<file path="src/rtl/pmem_loader.sv">
// Program-memory loader: receives a framed byte stream, writes 16-bit pmem words and keeps the CPU in reset until the checksum verifies.
// Optional PMEM_LOADER_TIMEOUT_EN aborts a frame after TIMEOUT_CYCLES idle cycles mid-frame.
module pmem_loader #(
  parameter int          ADDR_W         = 10,
  parameter logic [7:0]  SYNC_BYTE      = 8'hA5,
  parameter int          TIMEOUT_CYCLES = 65535
) (
  input  logic              clock,
  input  logic              reset,
  input  logic [7:0]        in_data,
  input  logic              in_valid,
  output logic              in_ready,
  output logic              mem_we,
  output logic [ADDR_W-1:0] mem_addr,
  output logic [15:0]       mem_wdata,
  output logic              cpu_reset,
  output logic              done,
  output logic              error
);

  typedef enum logic [3:0] {
    IDLE, LEN_LO, LEN_HI, DATA_LO, DATA_HI, WRITE, CHECK, DONE, ERROR
  } state_t;

  localparam logic [16:0] CAP = 17'(1) << ADDR_W;

  state_t            state, state_d;
  logic [15:0]       count, count_d;
  logic [7:0]        csum, csum_d;
  logic [ADDR_W-1:0] addr_d;
  logic [15:0]       wdata_d;
  logic              cpu_reset_d, done_d, error_d;
  logic              fire;
  logic [16:0]       len;

  assign in_ready = (state != WRITE);
  assign mem_we   = (state == WRITE);
  assign fire     = in_valid && in_ready;
  assign len      = {1'b0, in_data, count[7:0]};

`ifdef PMEM_LOADER_TIMEOUT_EN
  localparam int TO_W = $clog2(TIMEOUT_CYCLES + 1);
  logic [TO_W-1:0] to_cnt, to_cnt_d;
  logic            mid, to_hit;

  assign mid    = (state == LEN_LO) || (state == LEN_HI) || (state == DATA_LO) ||
                  (state == DATA_HI) || (state == CHECK);
  assign to_hit = mid && !fire && (to_cnt == TO_W'(TIMEOUT_CYCLES - 1));

  always_comb begin
    to_cnt_d = '0;
    if (mid && !fire && !to_hit) to_cnt_d = to_cnt + 1'b1;
  end

  always_ff @(posedge clock or negedge reset) begin
    if (!reset) to_cnt <= '0;
    else        to_cnt <= to_cnt_d;
  end
`endif

  always_comb begin
    state_d     = state;
    count_d     = count;
    csum_d      = csum;
    addr_d      = mem_addr;
    wdata_d     = mem_wdata;
    cpu_reset_d = cpu_reset;
    done_d      = done;
    error_d     = error;
    case (state)
      IDLE, DONE, ERROR: begin
        if (fire && in_data == SYNC_BYTE) begin
          state_d     = LEN_LO;
          cpu_reset_d = 1'b1;
          done_d      = 1'b0;
          error_d     = 1'b0;
          addr_d      = '0;
          csum_d      = '0;
        end
      end
      LEN_LO: if (fire) begin
        count_d[7:0] = in_data;
        state_d      = LEN_HI;
      end
      LEN_HI: if (fire) begin
        count_d[15:8] = in_data;
        if (len > CAP) begin
          state_d = ERROR;
          error_d = 1'b1;
        end else if (len == 17'd0) begin
          state_d = CHECK;
        end else begin
          state_d = DATA_LO;
        end
      end
      DATA_LO: if (fire) begin
        wdata_d[7:0] = in_data;
        csum_d       = csum + in_data;
        state_d      = DATA_HI;
      end
      DATA_HI: if (fire) begin
        wdata_d[15:8] = in_data;
        csum_d        = csum + in_data;
        state_d       = WRITE;
      end
      WRITE: begin
        // address wraps to 0 on a full-capacity frame; harmless since we go to CHECK
        addr_d  = mem_addr + 1'b1;
        count_d = count - 16'd1;
        state_d = (count == 16'd1) ? CHECK : DATA_LO;
      end
      CHECK: if (fire) begin
        if (in_data == csum) begin
          state_d     = DONE;
          done_d      = 1'b1;
          cpu_reset_d = 1'b0;
        end else begin
          state_d = ERROR;
          error_d = 1'b1;
        end
      end
      default: state_d = IDLE;
    endcase
`ifdef PMEM_LOADER_TIMEOUT_EN
    if (to_hit) begin
      state_d     = ERROR;
      error_d     = 1'b1;
      cpu_reset_d = 1'b1;
    end
`endif
  end

  always_ff @(posedge clock or negedge reset) begin
    if (!reset) begin
      state     <= IDLE;
      count     <= '0;
      csum      <= '0;
      mem_addr  <= '0;
      mem_wdata <= '0;
      cpu_reset <= 1'b1;
      done      <= 1'b0;
      error     <= 1'b0;
    end else begin
      state     <= state_d;
      count     <= count_d;
      csum      <= csum_d;
      mem_addr  <= addr_d;
      mem_wdata <= wdata_d;
      cpu_reset <= cpu_reset_d;
      done      <= done_d;
      error     <= error_d;
    end
  end

endmodule

</file>
<file path="config.mk">
export PLATFORM = ihp-sg13g2
export DESIGN_NAME = pmem_loader
export DESIGN_NICKNAME = d
export VERILOG_FILES = /design/src/rtl/pmem_loader.sv
export SDC_FILE = /design/constraint.sdc
export NUM_CORES = 1
export LEC_CHECK = 0
export ABC_AREA = 1
export BUFFER_PORTS_ARGS = -buffer_cell sg13g2_buf_2
export CAP_MARGIN = 25
export CELL_PAD_IN_SITES_DETAIL_PLACEMENT = 0
export CELL_PAD_IN_SITES_GLOBAL_PLACEMENT = 1
export CORE_MARGIN = 25
export CORE_UTILIZATION = 49
export CTS_CLUSTER_SIZE = 6
export DETAILED_ROUTE_END_ITERATION = 16
export PLACE_DENSITY = 0.94
export RECOVER_POWER = 100
export SLEW_MARGIN = 20
export SYNTH_ARGS = -nofsm -noshare
export SYNTH_HDL_FRONTEND = slang
export SYNTH_SLANG_ARGS = --single-unit
</file>
<file path="constraint.sdc">
create_clock -name clock -period 2.6 [get_ports clock]
set_input_delay 0.52 -clock clock [delete_from_list [all_inputs] [get_ports clock]]
set_output_delay 0.52 -clock clock [all_outputs]
set_load 0.02 [all_outputs]
</file>
======== Yosys cells after proc, flatten, opt, wreduce, memory -nomap -nowiden ========
Index checks and enable logic that the tools add are counted.
storage, ports and cells
  bits in registers ....................... 57
  bits of input ports ..................... 11
  output and inout bits ................... 31
  logic and storage cells ................. 89
cells by class
  $add $sub $neg .......................... 3
  magnitude comparators ................... 1
  eq/ne operators ......................... 22
  multiplexer cells ....................... 32
  reduce and logical (&&, ||, !) cells .... 21
operator list
  operator                                                                            number
  8-bit one-hot mux with 2 select lines                                               3
  4-bit two-way mux                                                                   8
  4-bit one-hot mux with 7 select lines                                               1
  8-bit two-way mux                                                                   3
  10-bit one-hot mux with 2 select lines                                              1
  2-bit inequality test (second input constant)                                       9
  17-bit zero test                                                                    1
  16-bit by 1-bit equality test with 1-bit output (second input constant)             1
  4-bit by 3-bit equality test with 1-bit output (second input constant)              4
  16-bit by 11-bit greater-than comparator with 1-bit output (second input constant)  1
  16-bit by 1-bit subtractor with 16-bit output (second input constant)               1
  6-bit AND reduction                                                                 2
  10-bit by 1-bit adder with 10-bit output (second input constant)                    1
  1-bit two-way mux                                                                   10
  10-bit two-way mux                                                                  1
  2-bit AND reduction                                                                 5
  2-bit nonzero test                                                                  5
  8-bit adder                                                                         1
  4-bit by 2-bit equality test with 1-bit output (second input constant)              2
  8-bit equality test                                                                 1
  8-bit equality test (second input constant)                                         1
  3-bit two-way mux                                                                   2
  4-bit by 1-bit equality test with 1-bit output (second input constant)              1
  4-bit equality test (second input constant)                                         1
  11 further kinds                                                                    13

======== Logic depth before layout (Yosys ltp) ========
Gate-level depths: netlist of the first run.
  depth in word-level cells ............... 5
  depth in mapped cells ................... 18
  mapped depth without buffers ............ 18

======== Worst setup path after synthesis of the first run ========
Ideal clock, no wire load.
  kind .................................... input-to-reg
  start ................................... input in_data[0]
  end ..................................... register csum[7]
  arrival ................................. 1.362 ns
  data required time ...................... 2.480 ns
  slack ................................... 1.118 ns
  stages on the path ...................... 15
  cell sequence ........................... nand2_1 o21ai_1 nand2_1 nand2_1 nand2_1 nand2_1 nand2_1 nand2_1 nand2_1 nand2_1 nand2_1 nand2_1 nand2_1 nand3_1 nand2_1
on the way
  cells in the longest elaborated chain, start to end .. 4
  elaborated cells on any way between the ends .. 7
  those cells by class .................... 1 x add/sub; 2 x eq/ne; 2 x mux; 2 x reduce/logical
RTL lines
  what                                                 RTL line  text
  from (decl)                                          10        input logic [7:0] in_data,
  branches (longest 4 deep; another with 8-bit adder)  n/a
  to (signal assigned)                                 146       csum <= csum_d;
  to (decl)                                            29        logic [7:0] csum, csum_d;
Several ways; the timed one is not identified. The select of a mux whose other input is x is not followed.
A chain may end at the register's enable or synchronous reset.

======== Worst setup path in the final report of the first run ========
  start ................................... register state[2]
  end ..................................... register csum[6]
on the way
  cells in the longest elaborated chain, start to end .. 5
  elaborated cells on any way between the ends .. 15
  those cells by class .................... 7 x eq/ne; 1 x mux; 7 x reduce/logical
RTL lines
  what                                              RTL line  text
  from (decl)                                       27        state_t state, state_d;
  from (signal assigned)                            144       state <= state_d;
  4-bit by 3-bit inequality test with 1-bit output  36        assign in_ready = (state != WRITE);
  1-bit logical AND                                 38        assign fire = in_valid && in_ready;
  1-bit logical AND                                 72        if (fire && in_data == SYNC_BYTE) begin
  2-bit inequality test (no line)                   n/a
  3-bit AND reduction (no line)                     n/a
Parallel ways exist; a longest one is shown, timed or not.

==> flow_summary.json, run 1 <==
{
  "status": "finished, violations left",
  "violations": "max-fanout violations",
  "hold_buffers": 0,
  "synth-xor-area-share_pct": 3.321,
  "power-per-cell-area_mw_per_mm2": 596.8,
  "grt_max_degree": 17,
  "grt_pass1_vias": 2902,
  "cts_setup_buffers": 0,
  "nFillCells": 677,
  "coreArea_mm2": 0.01133,
  "wl_um": 10620,
  "critPathMaxFanout": 8,
  "fin_ws_ps": 659.3,
  "end_kind": "flop",
  "setup_tns_ps": 0,
  "grt_pass1_wl_um": 17370,
  "track_usage_pct": 6.249,
  "max-slew-margin-rel_pct": 86.52,
  "worstSetupStartpointType": "flop",
  "drv_cap": 0,
  "overflow": 0,
  "combPwrFrac_pct": 32.0,
  "clock_latency_ps": 330,
  "clock_path_buffers": 2,
  "cp.arrival_ps": 2140,
  "die_y_um": 157.7,
  "min_path_type": "flop to flop",
  "slew_violations": 0,
  "synth_largest_area_cell": "dfrbpq_1",
  "initial_core_util_pct": 50.16,
  "drc": 0,
  "yosysSeqAreaShare_pct": 49.14,
  "path_clk_slew_ps": 30,
  "dp_hpwl_um": 8444,
  "vias_per_cell": 5.909,
  "synth_area_mm2": 0.005683,
  "pre_cts_slack_ps": 838.9,
  "clock.fmax_mhz": 515.3,
  "drt_pass1_iterations": 4,
  "yosysWarnings": 1,
  "leakagePower_nw": 323.1,
  "p_clk_share_pct": 18.8,
  "worstSetupPathType": "flop to flop",
  "cts_buffers": 17,
  "power_frac_seq_pct": 49.2,
  "die_w_um": 157.7,
  "die_area_mm2": 0.02487,
  "synth_comb_area_leader": "simple AND/OR/NAND/NOR gates",
  "cts_tree": "done",
  "synth_cells": 406,
  "antenna_found_initial": 0,
  "ir_drop_uv": 5340,
  "synth_compound_area_share_pct": 14.81,
  "power_switching_mw": 1.253,
  "p_int_mw": 2.619,
  "num_antenna_cells": 0,
  "num_vias": 2860,
  "setup_viol": 0,
  "ys_types": 25,
  "netSwitchingFraction_pct": 32.35,
  "htreeDepth": 4,
  "ant_nets": 0,
  "boundaryPins": 42,
  "post_cts_resized": 0,
  "post_drt_wl_per_cell_um": 21.94,
  "synth_fp_nets": 417,
  "nets": 490,
  "taps": 0,
  "area_delta_synth_final_pct": 14.18,
  "period_share_pct": 74.64,
  "ys_top_cells_by_area": "dfrbpq_1 49%, nand2_1 10%, o21ai_1 8.3%, nor2_1 5.9%, inv_1 5.7%",
  "clkSinkCount": 57,
  "synthMuxAreaShare_pct": 0,
  "cts.root.buffer_cell": "buf_4",
  "fanout_violations": 1,
  "finClkSkew_ps": 3.151,
  "synth_top_area_share_pct": 49.14,
  "period_needed_ps": 1941,
  "num_rows": 28,
  "fin_util_pct": 57.27,
  "synth_area_per_cell_um2": 14.00,
  "drive_gt1_share_pct": 8.471,
  "rsz0062_at_grt": "false",
  "hold_viol": 0,
  "synth-seq-cells": 57,
  "worst_pin_slew_ps": 337.9,
  "cp_data_required_time_ps": 2800,
  "place.gp.congestion": 0.4583,
  "drt_iter0_markers": 151,
  "numPortBuffers": 41,
  "yosys.area_share.simple_pct": 25.99
}
==> per-stage QoR <==
step / instance area [µm²] / total power [mW] / hold WS (ps) / cells
5_1_grt: 6488 / 4.142 / 305.1 / 484
4_1_cts: 6577 / 3.954 / 290.9 / 484
3_5_place_dp: 6147 / 3.214 / 281.3 / 460
3_3_place_gp: 6147 / 3.177 / 278.5 / 460
2_1_floorplan: 5683 / 2.798 / 266.0 / 406
6_report: 6488 / 3.872 / 288.8 / 484
==> cell type report <==
cell class	count	area, µm²	area share (%)
Clock inverter	7	38.10	0.5872
Sequential cell	57	2792	43.04
Clock buffer	17	391.9	6.040
Timing Repair Buffer	61	459.0	7.075
Multi-Input combinational cell	282	2478	38.20
Inverter	60	328.4	5.062
==> logic make-up after synthesis <==
group                     count (synthesis)
and+or+nand+nor                         181
AOI/OAI and AO/OA                        88
buffers and inverters                    67
DFF                                      57
xor gates and xnor gates                 13
==> sequential cells by signal, summed over array words and instances (netlist names) <==
name,cells
count,16
mem_wdata,16
done,1
mem_addr,10
csum,8
error,1
cpu_reset,1
state,4
==> routing by layer <==
| layer | GRT usage, % | wire length (µm) |
|---|---|---|
| Metal2 | 16.30 | 5837 |
| Metal5 | 0 | 7 |
| Metal3 | 9.495 | 4433 |
| Metal4 | 0 | 342 |
==> path summary, 6_finish.rpt <==
check	from	endpoint	slack (ps)	depth (start not counted)
max	state[2]	csum[6]	660	12
min reg2reg	mem_wdata[5]	mem_wdata[5]	290	2
max reg2reg	state[2]	csum[6]	660	12
min in group asynchronous	reset	cpu_reset	510	1
max in group asynchronous	reset	count[8]	1390	4
min	mem_wdata[5]	mem_wdata[5]	290	2
==> synthesized netlist by cell type <==
library cell	n
a21oi_1	17
nand2_2	7
a21oi_2	2
buf_1	5
nor4_2	1
nand2_1	81
or2_1	2
dfrbpq_1	57
inv_1	59
nor2b_1	2
nor2_2	10
nand3_1	9
xor2_1	9
nor2_1	46
a22oi_1	16
nor3_1	10
nand3b_1	1
nand2b_1	2
nand4_1	4
o21ai_1	52
inv_2	1
buf_2	2
nor4_1	6
a21o_1	1
xnor2_1	4
==> layout by cell type (no fill, tap or decap) <==
cell type and n:
nor3_1 10, xor2_1 9, inv_1 66, dfrbpq_1 57, nand3b_1 1, inv_2 1
nand3_1 9, buf_4 1, a22oi_1 16, nor4_1 7, xnor2_1 4, nor2b_1 2
a21oi_1 17, a21oi_2 2, or2_1 2, a21o_1 1, buf_1 52, nand2b_1 2
nor2_2 8, nand4_1 4, buf_8 16, nor2_1 48, buf_2 9, nand2_1 84
nand2_2 4, o21ai_1 52
==> worst max-delay path, stage by stage (launching register included) <==
cell and delay [ps]:
dfrbpq_1 200, inv_1 110, nor2_1 80, nand2_1 80
inv_1 140, buf_1 190, nor2_1 120, nor2_1 70
a21oi_1 80, nand2_1 200, nor2_1 320, nand2_1 130
o21ai_1 90
==> power by group through the flow <==
stage / logic (mW) / clock network (mW) / registers, mW
after floorplan: 0.819 / 0 / 1.98
after global placement: 1.26 / 0 / 1.91
after detailed placement: 1.29 / 0 / 1.92
after CTS: 1.30 / 0.741 / 1.91
after global routing: 1.42 / 0.781 / 1.94
final: 1.24 / 0.727 / 1.91
Note: power is estimated with default switching activity, not from simulation.
==> inputs of run 2 (changes only) <==
--- a/config.mk
+++ b/config.mk
@@ -5,16 +5,16 @@
 export SDC_FILE = /design/constraint.sdc
 export NUM_CORES = 1
 export LEC_CHECK = 0
-export ABC_AREA = 1
+export ABC_AREA = 0
 export BUFFER_PORTS_ARGS = -buffer_cell sg13g2_buf_2
 export CAP_MARGIN = 25
 export CELL_PAD_IN_SITES_DETAIL_PLACEMENT = 0
 export CELL_PAD_IN_SITES_GLOBAL_PLACEMENT = 1
 export CORE_MARGIN = 25
-export CORE_UTILIZATION = 49
+export CORE_UTILIZATION = 43
 export CTS_CLUSTER_SIZE = 6
 export DETAILED_ROUTE_END_ITERATION = 16
-export PLACE_DENSITY = 0.94
+export PLACE_DENSITY = 0.85
 export RECOVER_POWER = 100
 export SLEW_MARGIN = 20
 export SYNTH_ARGS = -nofsm -noshare
==> constraint.sdc (replaced) <==
create_clock -name clock -period 1.7 [get_ports clock]
set_input_delay 0.34 -clock clock [delete_from_list [all_inputs] [get_ports clock]]
set_output_delay 0.34 -clock clock [all_outputs]
set_load 0.02 [all_outputs]
==> run 2 against run 1 <==
The flow still finishes with violations (max-fanout violations). Total power is 47% higher. Register-to-register slack worse by 480 ps. Clock power is 58% higher. Hold slack worse by 1.9 ps. First-iteration DRC count is 35% higher. Area after synthesis is 18% higher. Largest power group unchanged.
==> flow_summary.json, run 2 <==
{
  "numPortBuffers": 41,
  "hold_ws_ps": 286.9,
  "drt_iter0_markers": 204,
  "post_drt_wl_per_cell_um": 26.56,
  "yosysWarnings": 1,
  "cts.root.buffer_cell": "buf_4",
  "ant_nets": 0,
  "grt_pass1_vias": 3458,
  "ir_drop_uv": 11750,
  "die_area_mm2": 0.03065,
  "nets": 524,
  "min_path_type": "flop to flop",
  "grt_pass1_wl_um": 21880,
  "pre_cts_slack_ps": 40.99,
  "clock_path_buffers": 2,
  "violations": "max-fanout violations",
  "cts_tree": "done",
  "initial_core_util_pct": 44.74,
  "yosys.area_share.simple_pct": 23.46,
  "coreArea_mm2": 0.01504,
  "combPwrFrac_pct": 29.7,
  "boundaryPins": 42,
  "worstSetupStartpointType": "flop",
  "taps": 0,
  "num_vias": 3336,
  "fin_ws_ps": 128.0,
  "period_share_pct": 92.47,
  "status": "finished, violations left",
  "clkSinkCount": 57,
  "layout_commonest_cell": "buf_1",
  "power_frac_seq_pct": 50.2,
  "wl_um": 13760,
  "drt-metal2-wl_um": 7189,
  "clock_latency_ps": 330,
  "synth-seq-cells": 57,
  "synth_area_per_cell_um2": 15.19,
  "fanout_violations": 1,
  "cts_buffers": 17,
  "slew_violations": 0,
  "path_clk_slew_ps": 30,
  "drt_pass1_iterations": 4,
  "worst_pin_slew_ps": 435.2,
  "synth_top_flop_cell": "dfrbpq_1",
  "drc": 0,
  "drive_gt1_share_pct": 8.880,
  "synth-xor-area-share_pct": 2.373,
  "yosysSeqAreaShare_pct": 41.51,
  "die_w_um": 175.1,
  "rsz0062_at_grt": "false",
  "nFillCells": 922,
  "netSwitchingFraction_pct": 31.22,
  "synth_common_cells": "62 x o21ai_1, 57 x dfrbpq_1, 47 x nor2_1, 39 x nand2_1, 34 x a21oi_1",
  "synth_area_mm2": 0.006728,
  "critPathMaxFanout": 8,
  "wl_metal4_um": 404,
  "dp_hpwl_um": 10630,
  "vias_per_cell": 6.440,
  "synth_comb_area_leader": "simple AND/OR/NAND/NOR gates",
  "period_needed_ps": 1572,
  "track_usage_pct": 6.187,
  "synth_top_area_share_pct": 41.51,
  "cp.arrival_ps": 1230,
  "fin_util_pct": 48.19,
  "setup_tns_ps": 0,
  "ys_types": 36,
  "drv_cap": 0,
  "synth_cells": 443,
  "wl_metal3_um": 6144,
  "finClkSkew_ps": 3.524,
  "setup_viol": 0,
  "place_area_mm2": 0.006884,
  "ys_top_cells_by_area": "dfrbpq_1 42%, o21ai_1 8.4%, nor2_1 5.1%, a21oi_1 4.6%, buf_8 4.6%",
  "r2r_setup_slack_ps": 180,
  "p_clk_share_pct": 20.1,
  "synth_fp_nets": 454,
  "die_y_um": 175.1,
  "grt_max_degree": 17,
  "hold_viol": 0,
  "layout_common_cells": "75 x buf_1, 62 x o21ai_1, 57 x dfrbpq_1, 46 x nor2_1, 40 x nand2_1",
  "leakagePower_nw": 516.3,
  "power_switching_mw": 1.780,
  "end_kind": "primary output",
  "worstSetupPathType": "flop to primary output",
  "htreeDepth": 4,
  "power-per-cell-area_mw_per_mm2": 786.8,
  "clock.fmax_mhz": 636.1,
  "synthMuxAreaShare_pct": 3.506,
  "final_area_mm2": 0.007247,
  "overflow": 0,
  "p_int_mw": 3.921,
  "top_regs": "count x16, mem_wdata x16, mem_addr x10",
  "max-slew-margin-rel_pct": 82.64,
  "num_rows": 32,
  "antenna_found_initial": 0,
  "area_delta_synth_final_pct": 7.713,
  "num_antenna_cells": 0,
  "cp_data_required_time_ps": 1360,
  "place.gp.congestion": 0.5036,
  "synth_most_common_cell": "o21ai_1",
  "synth_compound_area_share_pct": 19.15,
  "synth_largest_area_cell": "dfrbpq_1"
}
[run 2: worst paths after layout]
kind	end	depth (start not counted)	startpoint
min in group asynchronous	csum[4]	1	reset
setup / recovery	mem_we	5	state[2]
max in group asynchronous	mem_wdata[15]	3	reset
hold reg to reg	count[6]	2	count[6]
hold / removal	count[6]	2	count[6]
setup reg to reg	count[15]	8	count[3]
[run 2: power by group through the flow]
stage | clock [mW] | sequential [mW] | combinational (mW)
floorplan | 0 | 2.89 | 1.30
global placement | 0 | 2.87 | 1.71
detailed placement | 0 | 2.89 | 1.75
CTS | 1.16 | 2.87 | 1.75
global route | 1.23 | 2.92 | 1.90
finish | 1.15 | 2.86 | 1.69
[run 2: critical path, stage by stage, from the launching register on]
cell      delay (ps)
dfrbpq_1         260
inv_2            100
nor2_2           150
nand2_2           90
inv_1            150
buf_2            150
[run 2: layout make-up]
class | instances | area, µm² | share of cell area [%]
inverter | 19 | 107.1 | 1.477
clock buffer | 17 | 391.9 | 5.408
clock inverter | 7 | 38.10 | 0.5258
sequential | 57 | 2792 | 38.53
timing repair buffer | 88 | 662.3 | 9.139
multi-input combinational | 330 | 3255 | 44.92
[run 2: timing repair]
item	4_1_cts	5_1_grt
endpoints found under the setup margin	0	1
resized for setup	0	2
setup buffers	0	0
hold buffers	0	0
[run 2: metal layers]
metal	GRT usage, %	share of wire [%]	vias up
Metal4	0.2605	2.9	2
Metal5	0	0.13	-
Metal2	14.75	52	1543
Metal3	10.24	45	79
Metal1	-	-	1712
[run 2: cells by family after synthesis]
| kind of cell | count (synthesis) |
|---|---|
| flip-flops | 57 |
| AO/OA/AOI/OAI | 128 |
| XOR/XNOR | 11 |
| AND/OR/NAND/NOR | 178 |
| buffers and inverters | 56 |
| multiplexers | 13 |
[run 2: per-stage QoR]
stage / total power [mW] / cells
after floorplan: 4.197 / 443
after global placement: 4.581 / 494
after detailed placement: 4.633 / 494
after CTS: 5.788 / 518
after global routing: 6.051 / 518
final: 5.702 / 518
